$ cat config.mk
export PLATFORM = asap7
export DESIGN_NAME = haar_cascade_sequencer
export DESIGN_NICKNAME = d
export VERILOG_FILES = /design/src/rtl/haar_cascade_sequencer.sv
export SDC_FILE = /design/constraint.sdc
export NUM_CORES = 1
export LEC_CHECK = 0
export BUFFER_PORTS_ARGS = -buffer_cell BUFx2_ASAP7_75t_R
export CORE_ASPECT_RATIO = 1.2
export CORE_UTILIZATION = 45
export CORNER = TC
export CTS_BUF_LIST = BUFx4_ASAP7_75t_R BUFx8_ASAP7_75t_R
export CTS_CLUSTER_SIZE = 30
export DETAILED_ROUTE_END_ITERATION = 16
export PLACE_DENSITY = 0.67
export SETUP_SLACK_MARGIN = 10.0
export SLEW_MARGIN = 20
export SYNTH_ARGS = -nofsm -noshare
export SYNTH_HDL_FRONTEND = slang
export SYNTH_SLANG_ARGS = --single-unit
export TNS_END_PERCENT = 50
$ cat constraint.sdc
# times in ps, capacitances in fF
create_clock -name clk_fpga -period 1400 [get_ports clk_fpga]
set_input_delay 280 -clock clk_fpga [delete_from_list [all_inputs] [get_ports clk_fpga]]
set_output_delay 280 -clock clk_fpga [all_outputs]
set_load 1 [all_outputs]
$ cat src/rtl/haar_cascade_sequencer.sv
// Steps one shared classifier datapath through every classifier of every first-level stage of one window,
// exiting on the first failing stage; one request outstanding, ISSUE holds its address until i_clf_ready.
module haar_cascade_sequencer #(
  parameter int DATA_WIDTH                  = 8,
  parameter int ADDR_WIDTH                  = 12,
  parameter int ACC_WIDTH                   = 16,
  parameter int NUM_PARAM_PER_CLASSIFIER    = 18,
  parameter int NUM_CLASSIFIERS_PER_STAGE   = 50,
  parameter int NUM_FIRST_CLASSIFIER_STAGES = 3,
  localparam int STAGE_W = (NUM_FIRST_CLASSIFIER_STAGES > 1) ? $clog2(NUM_FIRST_CLASSIFIER_STAGES) : 1
) (
  input  logic                  clk_fpga,
  input  logic                  reset_fpga,
  input  logic                  i_start,
  input  logic                  i_abort,
  output logic                  o_busy,
  output logic [STAGE_W-1:0]    o_stage_idx,
  input  logic [DATA_WIDTH-1:0] i_stage_count,
  input  logic [DATA_WIDTH-1:0] i_stage_threshold,
  output logic                  o_clf_req,
  input  logic                  i_clf_ready,
  output logic [ADDR_WIDTH-1:0] o_param_base,
  input  logic                  i_haar_valid,
  input  logic [DATA_WIDTH-1:0] i_haar_value,
  output logic                  o_done,
  output logic                  o_iscandidate,
  output logic [STAGE_W-1:0]    o_reject_stage
);

  localparam int CNT_W = $clog2(NUM_CLASSIFIERS_PER_STAGE + 1);
  localparam int CMP_W = (ACC_WIDTH > DATA_WIDTH) ? ACC_WIDTH : DATA_WIDTH;

  typedef enum logic [2:0] {S_IDLE, S_LOAD, S_ISSUE, S_WAIT, S_CHECK, S_DONE} state_t;

  state_t                state_q, state_d;
  logic [STAGE_W-1:0]    stage_q, stage_d;
  logic [CNT_W-1:0]      idx_q, idx_d;
  logic [CNT_W-1:0]      cnt_q, cnt_d;
  logic [DATA_WIDTH-1:0] thr_q, thr_d;
  logic [ACC_WIDTH-1:0]  acc_q, acc_d;
  logic                  cand_q, cand_d;
  logic [STAGE_W-1:0]    rej_q, rej_d;

  logic [CNT_W-1:0]      cnt_ld;
  logic [ACC_WIDTH:0]    sum_w;
  logic [ACC_WIDTH-1:0]  acc_sat;
  logic                  idx_last;
  logic                  last_stage;
  logic                  stage_pass;
  logic                  aborting;

  always_comb begin
    cnt_ld     = (32'(i_stage_count) > 32'(NUM_CLASSIFIERS_PER_STAGE)) ?
                 CNT_W'(NUM_CLASSIFIERS_PER_STAGE) : CNT_W'(i_stage_count);
    sum_w      = {1'b0, acc_q} + (ACC_WIDTH+1)'(i_haar_value);
    acc_sat    = sum_w[ACC_WIDTH] ? {ACC_WIDTH{1'b1}} : sum_w[ACC_WIDTH-1:0];
    idx_last   = (idx_q == cnt_q - CNT_W'(1));
    last_stage = (stage_q == STAGE_W'(NUM_FIRST_CLASSIFIER_STAGES - 1));
    stage_pass = (CMP_W'(acc_q) > CMP_W'(thr_q));
    aborting   = i_abort && (state_q != S_IDLE);
  end

  always_ff @(posedge clk_fpga) begin
    if (reset_fpga) state_q <= S_IDLE;
    else            state_q <= state_d;
  end

  always_comb begin
    state_d = state_q;
    case (state_q)
      S_IDLE:  if (i_start) state_d = S_LOAD;
      S_LOAD:  state_d = (cnt_ld == '0) ? S_CHECK : S_ISSUE;
      S_ISSUE: if (i_clf_ready) state_d = S_WAIT;
      S_WAIT:  if (i_haar_valid) state_d = idx_last ? S_CHECK : S_ISSUE;
      S_CHECK: state_d = (stage_pass && !last_stage) ? S_LOAD : S_DONE;
      S_DONE:  state_d = S_IDLE;
      default: state_d = S_IDLE;
    endcase
    if (aborting) state_d = S_IDLE;
  end

  always_comb begin
    stage_d = stage_q;
    idx_d   = idx_q;
    cnt_d   = cnt_q;
    thr_d   = thr_q;
    acc_d   = acc_q;
    cand_d  = cand_q;
    rej_d   = rej_q;
    case (state_q)
      S_IDLE: if (i_start) begin
        stage_d = '0;
        cand_d  = 1'b0;
        rej_d   = '0;
      end
      S_LOAD: begin
        cnt_d = cnt_ld;
        thr_d = i_stage_threshold;
        acc_d = '0;
        idx_d = '0;
      end
      S_WAIT: if (i_haar_valid) begin
        acc_d = acc_sat;
        if (!idx_last) idx_d = idx_q + CNT_W'(1);
      end
      S_CHECK: begin
        if (!stage_pass) begin
          cand_d = 1'b0;
          rej_d  = stage_q;
        end else if (last_stage) begin
          cand_d = 1'b1;
          rej_d  = '0;
        end else begin
          stage_d = stage_q + STAGE_W'(1);
        end
      end
      default: ;
    endcase
    // An abandoned window leaves no stale result and restarts cleanly from stage 0.
    if (aborting) begin
      stage_d = '0;
      idx_d   = '0;
      acc_d   = '0;
      cand_d  = 1'b0;
      rej_d   = '0;
    end
  end

  always_ff @(posedge clk_fpga) begin
    if (reset_fpga) begin
      stage_q <= '0;
      idx_q   <= '0;
      cnt_q   <= '0;
      thr_q   <= '0;
      acc_q   <= '0;
      cand_q  <= 1'b0;
      rej_q   <= '0;
    end else begin
      stage_q <= stage_d;
      idx_q   <= idx_d;
      cnt_q   <= cnt_d;
      thr_q   <= thr_d;
      acc_q   <= acc_d;
      cand_q  <= cand_d;
      rej_q   <= rej_d;
    end
  end

  always_comb begin
    o_busy         = (state_q != S_IDLE);
    o_clf_req      = (state_q == S_ISSUE);
    o_done         = (state_q == S_DONE);
    o_stage_idx    = stage_q;
    o_iscandidate  = cand_q;
    o_reject_stage = rej_q;
    o_param_base   = '0;
    if (state_q == S_ISSUE)
      o_param_base = ADDR_WIDTH'((32'(stage_q) * 32'(NUM_CLASSIFIERS_PER_STAGE) + 32'(idx_q))
                                 * 32'(NUM_PARAM_PER_CLASSIFIER));
  end

endmodule

---- After elaboration in Yosys (flattened, before gate mapping) ----
Index checks and enable logic that the tools add are counted.
storage, ports and cells
  output and inout bits ................... 20
  logic and storage cells ................. 71
  bits of input ports ..................... 30
  bits in registers ....................... 44
operators by class
  mux-type cells .......................... 26
  equality and inequality tests ........... 14
  magnitude comparators ................... 2
  $add $sub $neg .......................... 5
  multipliers ............................. 2
  reduce and logical (&&, ||, !) cells .... 14
operator list
  kind                                                                   count
  16-bit 2-to-1 mux                                                      2
  16-bit one-hot mux with 2 select lines                                 1
  3-bit 2-to-1 mux                                                       6
  6-bit 2-to-1 mux                                                       3
  16-bit by 8-bit adder with 17-bit output                               1
  16-bit by 8-bit > comparator with 1-bit output                         1
  3-bit one-hot mux with 5 select lines                                  1
  12-bit 2-to-1 mux                                                      1
  6-bit one-hot mux with 2 select lines                                  1
  9-bit by 4-bit multiplier with 11-bit output, second input constant    1
  2-bit 2-to-1 mux                                                       5
  2-bit inequality test, second input constant                           5
  8-bit by 6-bit adder with 9-bit output                                 1
  3-bit AND reduction                                                    3
  8-bit by 6-bit > comparator with 1-bit output, second input constant   1
  2-bit one-hot mux with 2 select lines                                  2
  2-bit by 5-bit multiplier with 7-bit output, second input constant     1
  6-bit by 1-bit adder with 6-bit output, second input constant          1
  3-bit by 2-bit equality test with 1-bit output, second input constant  2
  3-bit equality test, second input constant                             2
  6-bit equality test                                                    1
  6-bit zero test                                                        1
  6-bit by 1-bit subtractor with 6-bit output, second input constant     1
  4-bit AND reduction                                                    1
  14 further kinds                                                       18

---- Logic depth before layout (Yosys ltp) ----
Gate-level depths: netlist of run 1.
  depth after elaboration ................. 5
  depth in mapped cells ................... 17
  gate-level depth less buffers ........... 17

---- Worst setup path after synthesis of run 1 ----
OpenSTA, ideal clock, no wires.
  path kind ............................... register to output
  start point ............................. reg stage_q[0] (netlist: o_stage_idx[0])
  end point ............................... out o_param_base[9]
  path slack .............................. 537.6 ps
  stages on the path, launching flop included .. 17
  path buffers ............................ 3
  data arrival time ....................... 582.4 ps
  data required time ...................... 1120.0 ps
  cells stage by stage .................... DFFHQNx1 BUFx4f NOR2x1 FAx1 BUFx6f OR2x2 BUFx4f FAx1 INVx1 XNOR2x2 AND2x2 FAx1 INVx1 OA211x2 AO221x1 XNOR2x1 AND2x4
between the ends
  longest elaborated chain between the ends .. 4
RTL lines
  element                                       line  text
  from (decl)                                   36    logic [STAGE_W-1:0] stage_q, stage_d;
  from (signal assigned)                        139   stage_q <= stage_d;
  2-bit by 5-bit multiplier with 7-bit output   158   o_param_base = ADDR_WIDTH'((32'(stage_q) * 32'(NUM_CLASSIFIERS_PER_STAGE) + 32'(idx_q))
  8-bit by 6-bit adder with 9-bit output        158
  9-bit by 4-bit multiplier with 11-bit output  159   * 32'(NUM_PARAM_PER_CLASSIFIER));
  12-bit 2-to-1 mux                             157   if (state_q == S_ISSUE)
  to (decl)                                     22    output logic [ADDR_WIDTH-1:0] o_param_base,
Every way passes these cells.

---- Worst setup path in the final report of run 1 ----
Same ends and word-level chain as after synthesis.

==> impl_metrics.tcl, run 1 <==
set metrics [dict create \
    status "complete, no violations" \
    critPathCaptureType "output pin" \
    p_comb_share_pct 41.7 \
    yosys-top-cells-count "55 x INVx1, 44 x DFFHQNx1, 30 x AND2x2, 29 x OA21x2, 28 x AO21x1" \
    setup_viol 0 \
    tightest_slew_ps 185 \
    antenna_cells 0 \
    wl_m2_um 357 \
    critical_path_class "reg -> out" \
    rsz0062_at_grt "false" \
    power.leakage_uw 0.0550 \
    synth_top_area_share_pct 24.8 \
    cts_sinks 44 \
    hold_end "acc_q[15]" \
    ys_top_cells_by_area "DFFHQNx1 25%, OA21x2 5.7%, AND2x2 5.1%" \
    cts_buffers 5 \
    synth_seq_cells 44 \
    p_int_uw 76.9 \
    cellPowerDensity_mw_per_mm2 2170 \
    slew_headroom_pct 42.2 \
    synth_largest_area_cell "DFFHQNx1" \
    ys_warn_count 1 \
    m2_usage_pct 15.0 \
    fp.dieH_um 13.7 \
    fp-row-count 43 \
    critPathSlowestCell "DFFHQNx1" \
    portBuffers 48 \
    fmax_mhz 966 \
    cts_resized 0 \
    synth-main-ff-cell "DFFHQNx1" \
    pwr-share-seq_pct 41.3 \
    whs_path_depth 1 \
    core_area_um2 113 \
    fin_skew_ps 5.74 \
    place.gp.congestion 0.526 \
    drt-vias-per-instance 6.82 \
    synthToLayoutAreaGrowth_pct 9.05 \
    final_nets 505 \
    syn_inst 436 \
    yosysSeqAreaShare_pct 24.8 \
    async_flop_share_pct 0 \
    start_util_pct 45.8 \
    grt_pass1_vias 3737 \
    r2r_cells 17 \
    cts_setup_buffers 0 \
    synth_area_um2 51.7 \
    synthDistinctLibCells 43 \
    crit_path_frequent_cell "FAx1" \
    drive_gt1_share_pct 40.7 \
    drc 0 \
    io_pins 50 \
    first_pass_iters 4 \
    dr_wl_m3_um 546 \
    timing.rr.end "acc_q[1]" \
    required_ps 1120 \
    cap_violations 0 \
    die-area_um2 162 \
    ctsHoldBuffers 0 \
    cts_tree "done" \
    grt-ovfl-total 0 \
    fill_cells 655 \
    grt_pass1_wl_um 1630 \
    p_clk_share_pct 17.0 \
    hold_path_startpoint "acc_q[15]" \
    synth_fp_nets 473 \
    top_usage_layer "M3" \
    fin_crit_ps 1035 \
    htree_levels 2 \
    hpwl_um 781 \
    min_period_over_period_pct 73.9 \
    clockRootBuffer "BUFx4" \
    hold_ws_ps 72.3 \
    worstPathMaxFanout 15 \
    clk_pin_slew_ps 31 \
    clock_path_buffers 2 \
    switchingPower_uw 45.2 \
    final_area_um2 56.4 \
    r2r-start "acc_q[0]" \
    use_m3_pct 17.1 \
    hold_viol_final 0 \
    ir_drop_uv 903 \
    die_w_um 11.8 \
    avgSynthCellArea_um2 0.119 \
    yosysMostFrequentCell "INVx1" \
    crit_arrival_ps 755 \
    slew_viol_final 0 \
    holdCritPathClass "reg -> reg" \
    antenna_left 0 \
    r2r_slack_ps 859 \
    first_iter_violations 77 \
    crit_chain "NOR2x1 -> FAx1 -> OR2x2 -> FAx1 -> INVx1 -> XNOR2x2 -> AND2x2 -> FAx1 -> INVx1 -> OA211x2 -> AO221x1 -> XNOR2x1 -> AND2x4 -> BUFx2" \
    startpoint "o_stage_idx[0]" \
    netSwitchingFraction_pct 37.0 \
    slowest_delay_ps 119 \
    cp-start-kind "flip-flop" \
    placed_cell_area_um2 55.7 \
    wl_per_cell_um 1.79 \
    grt_max_degree 28 \
    use_m4_pct 2.04 \
    num_vias 3787 \
    m4_length_um 62 \
    gr-usage-all-layers_pct 7.54 \
    tns_ps 0 \
    clkLatencyLatePin_ps 60 \
    wl_um 994 \
]
==> how the worst max path moves through the flow <==
stage	end	slack, ps	cells past startpoint
2_1_floorplan	o_param_base[9]	538	16
3_3_place_gp	o_param_base[9]	445	14
3_5_place_dp	o_param_base[9]	433	14
4_1_cts	o_param_base[9]	365	14
5_1_grt	o_param_base[9]	331	14
6_report	o_param_base[9]	365	14
==> stage by stage <==
stage	cells	total power, uW	worst slack (ps)	util (%)
after global placement	547	103	445	49.3
after detailed placement	547	103	433	49.3
after global routing	555	126	331	50.0
after CTS	555	123	365	50.0
final	555	122	365	50.0
after floorplan	436	96.9	538	-
==> layout make-up <==
cell class	count	area [um2]	area share [%]
Multi-Input combinational cell	309	34.1	60.5
Timing Repair Buffer	48	3.50	6.20
Inverter	59	2.65	4.71
Sequential cell	44	12.8	22.8
Clock buffer	6	0.612	1.09
Clock inverter	2	0.131	0.233
Tie cell	1	0.0437	0.0776
Tap cell	86	2.51	4.45
==> power by group through the flow <==
stage / clock (uW) / combinational (uW) / sequential, uW
finish: 20.8 / 50.9 / 50.4
global route: 22.1 / 53.5 / 50.7
CTS: 21.0 / 51.1 / 50.4
detailed placement: 0 / 50.8 / 52.1
global placement: 0 / 50.6 / 52.1
floorplan: 0 / 46.3 / 50.6
==> flip-flops by register name, indices dropped and copies added, names as in the netlist <==
name and count:
cnt_q 6, o_reject_stage 2, thr_q 8, o_iscandidate 1, acc_q 16, state_q 3
o_stage_idx 2, idx_q 6
==> per-layer routing <==
layer | vias up | share of wire [%]
M5 | 0 | 2.8
M3 | 146 | 55
M1 | 1534 | -
M2 | 2079 | 36
M7 | - | 0
M6 | 0 | 0
M4 | 28 | 6.2
==> worst max-delay path, delay by kind of cell (launching register included) <==
kind / cells / cell delay [ps]
AO/OA/AOI/OAI: 2 / 79
buffers and inverters: 3 / 89
adder cells (fa/ha/maj): 3 / 205
flip-flops: 1 / 118
AND/OR/NAND/NOR: 4 / 127
XOR/XNOR: 2 / 71
==> cells in the final DEF, fill, tap and decap left out, types with 3 or more instances in the layout <==
master and instances:
XNOR2x2 13, AOI21x1 9, OAI21x1 9, FAx1 7, NOR2x1 23, OAI22x1 3, MAJx2 9, INVx2 4
OA31x2 3, AO32x1 7, AO22x1 7, DFFHQNx1 44, XOR2x2 5, AND4x1 4, AND2x2 30, AND3x1 19
NAND2x1 23, OR3x1 17, AO221x1 3, BUFx2 48, OR4x1 5, OR2x2 11, OA21x2 29, AO21x1 28
INVx1 55, XNOR2x1 5, OA211x2 21, NAND3x1 3, BUFx4 6
==> cells by family after synthesis <==
logic type,Yosys count,share of synthesized area [%]
other cells,1,0.0846
buf+inv,82,9.13
compound gates,127,28.1
flops,44,24.8
fa+ha+maj,16,5.05
xor+xnor,25,7.95
simple gates,141,24.9
(Power assumes the default switching activity.)
==> run 2: changes to the inputs <==
Clock period 1400 ps to 990 ps, I/O delays scaled along.
==> run 2 against run 1 <==
Net effect: via count increased by 0.95%; global-route usage is essentially flat; clock skew fell by 1.8 ps; routed wire length grew 0.80%; first-iteration DRC count grew 7.8%; combinational power is 41% higher; sequential power increased by 41%; count of clock-buffer cells in the layout grew 1; sequential cell count unchanged; register-to-register slack lost 410 ps; cell area is 0.36% higher; critical endpoint unchanged; utilization up 0.18 points.
==> impl_metrics.tcl, run 2 (synthesis results as in run 1) <==
set metrics [dict create \
    status "complete, no violations" \
    power.leakage_uw 0.0554 \
    hpwl_um 796 \
    cts_resized 0 \
    crit_chain "INVx3 -> FAx1 -> OR2x2 -> FAx1 -> INVx1 -> XNOR2x2 -> AND2x2 -> FAx1 -> INVx1 -> OA211x2 -> AO221x1 -> XNOR2x1 -> AND2x4 -> BUFx2" \
    setup_viol 0 \
    cellPowerDensity_mw_per_mm2 3100 \
    utilization_pct 50.2 \
    critPathCaptureType "output pin" \
    fin_crit_ps 910 \
    cts_setup_buffers 0 \
    cp-start-kind "flip-flop" \
    r2r_cells 17 \
    grt_pass1_wl_um 1630 \
    grt_pass1_vias 3645 \
    cap_violations 0 \
    die_w_um 11.8 \
    critical_path_class "reg -> out" \
    gr-usage-all-layers_pct 7.58 \
    layout_common_cells "55 x INVx1, 48 x BUFx2, 44 x DFFHQNx1, 30 x AND2x2, 29 x OA21x2" \
    fill_cells 632 \
    switchingPower_uw 62.6 \
    first_iter_violations 83 \
    first_pass_iters 3 \
    slew_viol_final 0 \
    hold_path_startpoint "acc_q[15]" \
    p_comb_share_pct 40.8 \
    final_area_um2 56.6 \
    fp.dieH_um 13.7 \
    wl_um 1000 \
    htree_levels 2 \
    critPathSlowestCell "FAx1" \
    holdCritPathClass "reg -> reg" \
    seq_area_um2 12.8 \
    critPathBufInv 4 \
    die-area_um2 162 \
    cts_buffers 5 \
    clock_path_buffers 2 \
    placed_cell_area_um2 55.7 \
    tns_ps 0 \
    slew_headroom_pct 42.5 \
    clkLatencyLatePin_ps 58 \
    crit_path_frequent_cell "FAx1" \
    hold_ws_ps 72.4 \
    crit_arrival_ps 712 \
    hold_end "acc_q[15]" \
    tightest_slew_ps 184 \
    drc 0 \
    r2r-start "acc_q[0]" \
    grt-ovfl-total 0 \
    ctsHoldBuffers 0 \
    fin_skew_ps 3.96 \
    whs_path_depth 1 \
    io_pins 50 \
    crit_family "adder cells" \
    pwr-share-seq_pct 40.6 \
    fp-row-count 43 \
    p_clk_share_pct 18.6 \
    netSwitchingFraction_pct 35.6 \
    reg.largest.list "acc_q (16), thr_q (8)" \
    hold_viol_final 0 \
    multi_input_area_um2 34.1 \
    fmax_mhz 1100 \
    place.gp.congestion 0.534 \
    timing.rr.end "acc_q[2]" \
    core_area_um2 113 \
    cts_tree "done" \
    top_register "acc_q" \
    clockRootBuffer "BUFx4" \
    start_util_pct 45.8 \
    synthToLayoutAreaGrowth_pct 9.45 \
    r2r_slack_ps 449 \
    rsz0062_at_grt "false" \
    p_int_uw 113 \
    largest_reg_flops 16 \
    ir_drop_uv 1220 \
    wl_per_cell_um 1.81 \
    drt-vias-per-instance 6.89 \
    portBuffers 48 \
    clk_pin_slew_ps 26 \
    worstPathMaxFanout 9 \
    final_common_cell "INVx1" \
    antenna_cells 0 \
    min_period_over_period_pct 91.9 \
    antenna_left 0 \
    grt_max_degree 28 \
    required_ps 792 \
    drive_gt1_share_pct 40.7 \
    cts_sinks 44 \
    final_nets 506 \
    slowest_delay_ps 108 \
    num_vias 3823 \
]
run 2: changes by cell type in the layout (fill, tap and decap cells not counted):
cell	before	now
BUFx3	0	1
BUFx4	6	5
BUFx8	0	2
INVx2	4	3
INVx3	2	1
run 2: layout make-up:
class                      instances  share of cell area [%]
inverter                          59                    4.69
clock buffer                       7                    1.52
tap                               86                    4.43
timing repair buffer              49                    6.34
sequential                        44                    22.7
tie                                1                  0.0773
multi-input combinational        309                    60.3
run 2: per-stage QoR:
stage          std cells  worst slack (ps)  total power (uW)
2_1_floorplan        436               210               137
3_3_place_gp         548               160               145
3_5_place_dp         548               145               146
4_1_cts              555              77.4               176
5_1_grt              555              47.3               182
6_report             555              80.2               176
run 2: worst reg2reg max path: stages, from the launching register on:
cell      delay [ps]
DFFHQNx1          56
INVx1             22
NAND2x1           15
FAx1              22
INVx1             18
FAx1              31
MAJx2             32
MAJx2             25
INVx1             10
MAJx2             28
MAJx2             30
FAx1              29
NAND2x1           27
OR4x1             59
NOR2x1            51
OA21x2            39
AO21x1            16
AND2x2            20
run 2: worst max-delay path by stage:
stage                              start               to  depth (start not counted)  slack [ps]
after floorplan           o_stage_idx[0]  o_param_base[9]                         16         210
after CTS                 o_stage_idx[1]  o_param_base[9]                         14          77
after detailed placement  o_stage_idx[1]  o_param_base[9]                         14         145
after global placement    o_stage_idx[1]  o_param_base[9]                         14         160
after global routing      o_stage_idx[1]  o_param_base[9]                         14          47
final                     o_stage_idx[1]  o_param_base[9]                         14          80
run 2: per-layer routing:
metal,track usage (%),part of all wire [%],vias up,wire length [um]
M4,2.04,6.7,32,67
M5,2.19,2.9,0,29
M3,17.5,56,148,560
M1,-,-,1534,-
M7,0,0,-,0
M6,0,0,0,0
M2,14.6,34,2109,345
run 2: power groups by stage:
stage | clock network (uW) | logic (uW) | registers (uW)
finish | 32.7 | 71.8 | 71.3
global route | 34.5 | 75.4 | 71.8
floorplan | 0 | 65.5 | 71.5
CTS | 33.0 | 72.1 | 71.3
global placement | 0 | 71.6 | 73.7
detailed placement | 0 | 71.9 | 73.6
==> run 3: changes to the inputs <==
Settings changed: ABC_AREA from default to 1.
==> run 3 against run 2 <==
Net effect: global-route usage down 0.48 points; via count increased by 3.2%; clock skew decreased by 0.81 ps; final cell count is 14% higher; routed wire length down 0.80%; setup slack gained 85 ps; clock power is essentially flat; cell area up 9.7%; first-iteration DRC count decreased by 17%; hold slack got worse by 4.2 ps; utilization is 0.18 points higher; non-clock buffer count shrank 1.
==> impl_metrics.tcl, run 3 <==
set metrics [dict create \
    status "complete, no violations" \
    netSwitchingFraction_pct 42.6 \
    wl_m2_um 402 \
    fin_crit_ps 825 \
    dr_wl_m3_um 510 \
    ys_warn_count 1 \
    slew_viol_final 0 \
    drt-vias-per-instance 6.26 \
    cts_resized 0 \
    cp-start-kind "flip-flop" \
    clkLatencyLatePin_ps 57 \
    hpwl_um 832 \
    final_common_cell "INVx1" \
    async_flop_share_pct 0 \
    p_comb_share_pct 54.7 \
    crit_arrival_ps 627 \
    synth_area_um2 56.3 \
    synthDistinctLibCells 37 \
    min_period_over_period_pct 83.4 \
    clock_path_buffers 2 \
    hold_viol_final 0 \
    io_pins 50 \
    rsz0062_at_grt "false" \
    tightest_slew_ps 174 \
    pwr-share-seq_pct 32.4 \
    fp-row-count 45 \
    ir_drop_uv 1350 \
    ctsHoldBuffers 0 \
    wl_um 994 \
    fp.dieH_um 14.3 \
    p_clk_share_pct 12.9 \
    clk_pin_slew_ps 25 \
    total_power_uw 254 \
    synth_top_area_share_pct 22.8 \
    final_nets 576 \
    tns_ps 0 \
    antenna_left 0 \
    reg.largest.list "acc_q (16), thr_q (8)" \
    num_vias 3945 \
    top_register "acc_q" \
    largest_reg_flops 16 \
    yosys-top-cells-count "75 x INVx1, 53 x NAND2x1, 44 x AOI21x1, 44 x DFFHQNx1, 44 x NOR2x1" \
    die_w_um 12.2 \
    m4_length_um 59 \
    setup_viol 0 \
    critPathCaptureType "output pin" \
    holdCritPathClass "reg -> reg" \
    yosysSeqAreaShare_pct 22.8 \
    p_int_uw 146 \
    die-area_um2 174 \
    synthToLayoutAreaGrowth_pct 10.2 \
    grt_max_degree 20 \
    wl_per_cell_um 1.58 \
    utilization_pct 50.3 \
    cts_buffers 5 \
    gr-usage-all-layers_pct 7.09 \
    place.gp.congestion 0.544 \
    slew_headroom_pct 45.6 \
    first_iter_violations 69 \
    start_util_pct 45.7 \
    ys_top_cells_by_area "DFFHQNx1 23%, AOI21x1 9.1%, NAND2x1 8.2%" \
    first_pass_iters 3 \
    synth_fp_nets 536 \
    synth_largest_area_cell "DFFHQNx1" \
    layout_common_cells "75 x INVx1, 53 x NAND2x1, 48 x BUFx2" \
    core_area_um2 123 \
    yosysMostFrequentCell "INVx1" \
    power.leakage_uw 0.0567 \
    fin_skew_ps 3.15 \
    cts_setup_buffers 0 \
    cap_violations 0 \
    switchingPower_uw 108 \
    drive_gt1_share_pct 29.1 \
    grt-ovfl-total 0 \
    antenna_cells 0 \
    htree_levels 2 \
    synth_seq_cells 44 \
    portBuffers 48 \
    worstPathMaxFanout 13 \
    synth-main-ff-cell "DFFHQNx1" \
    critical_path_class "reg -> out" \
    cts_tree "done" \
    clockRootBuffer "BUFx4" \
    grt_pass1_wl_um 1670 \
    cellPowerDensity_mw_per_mm2 4090 \
    fmax_mhz 1210 \
    required_ps 792 \
    grt_pass1_vias 3900 \
    syn_inst 499 \
    drc 0 \
    avgSynthCellArea_um2 0.113 \
    cts_sinks 44 \
]
run 3: changes by cell type after synthesis, moves of 8 or more:
| cell | before | now |
|---|---|---|
| OR3x1 | 17 | 6 |
| INVx1 | 55 | 75 |
| AO21x1 | 28 | 38 |
| MAJx2 | 9 | 1 |
| OA211x2 | 21 | 4 |
| NAND2x1 | 23 | 53 |
| XOR2x2 | 5 | 17 |
| NOR2x1 | 23 | 44 |
| OAI21x1 | 9 | 27 |
| OR2x2 | 11 | 2 |
| AOI21x1 | 9 | 44 |
run 3: path summary, 6_finish.rpt:
check                                        from           endpoint  slack (ps)  depth (start not counted)
worst max-delay path               o_stage_idx[0]    o_param_base[9]         165                         14
worst min-delay path            o_reject_stage[1]  o_reject_stage[1]          68                          3
worst max register to register           acc_q[0]           acc_q[9]         465                         18
worst min register to register  o_reject_stage[1]  o_reject_stage[1]          68                          3
run 3: cells by family (layout without fill, tap and decap cells):
group / Yosys count / after routing / share of synthesized area, %
buffers and inverters: 94 / 135 / 8.54
DFF: 44 / 44 / 22.8
xor gates and xnor gates: 25 / 25 / 7.14
AOI/OAI and AO/OA: 154 / 154 / 30.0
adders and majority gates: 8 / 8 / 2.77
other: 1 / 1 / 0.0777
and+or+nand+nor: 173 / 173 / 28.7
run 3: routing by layer:
layer / vias up / track usage (%) / part of all wire, %
M7: - / 0 / 0
M5: 0 / 1.50 / 2.1
M2: 2121 / 15.4 / 40
M4: 28 / 1.92 / 5.9
M6: 0 / 0 / 0
M1: 1684 / - / -
M3: 112 / 15.3 / 51
run 3: critical path, cell delays in order, from the launching register on:
cell and delay [ps]:
DFFHQNx1 117, NOR2x1 39, FAx1 43, NOR2x1 30, INVx1 24, FAx1 80
INVx1 22, XOR2x2 40, NOR2x1 21, FAx1 48, AOI21x1 28, OAI21x1 23
AND2x4 25, NOR2x2 9, BUFx2 20
run 3: final cells by class:
cell class | count | area [um2]
Fill cell | 721 | 61.3
Tap cell | 90 | 2.62
Clock buffer | 8 | 0.889
Timing Repair Buffer | 48 | 3.50
Tie cell | 1 | 0.0437
Sequential cell | 44 | 12.8
Inverter | 79 | 3.56
Multi-Input combinational cell | 360 | 38.6
run 3: metrics by stage:
step	setup WS [ps]	cell area (um2)	hold WS (ps)	std cells
3_5_place_dp	226	61.2	69.5	622
2_1_floorplan	314	56.3	64.9	499
5_1_grt	134	62.1	72.3	630
4_1_cts	160	62.1	69.5	630
6_report	165	62.1	68.2	630
3_3_place_gp	242	61.2	67.9	622
run 3: power groups by stage:
| stage | clock [uW] | sequential, uW | combinational, uW |
|---|---|---|---|
| after floorplan | 0 | 83.0 | 125 |
| after global placement | 0 | 84.7 | 138 |
| after detailed placement | 0 | 85.0 | 140 |
| after CTS | 33.2 | 82.5 | 140 |
| after global routing | 34.6 | 83.2 | 147 |
| final | 32.8 | 82.3 | 139 |
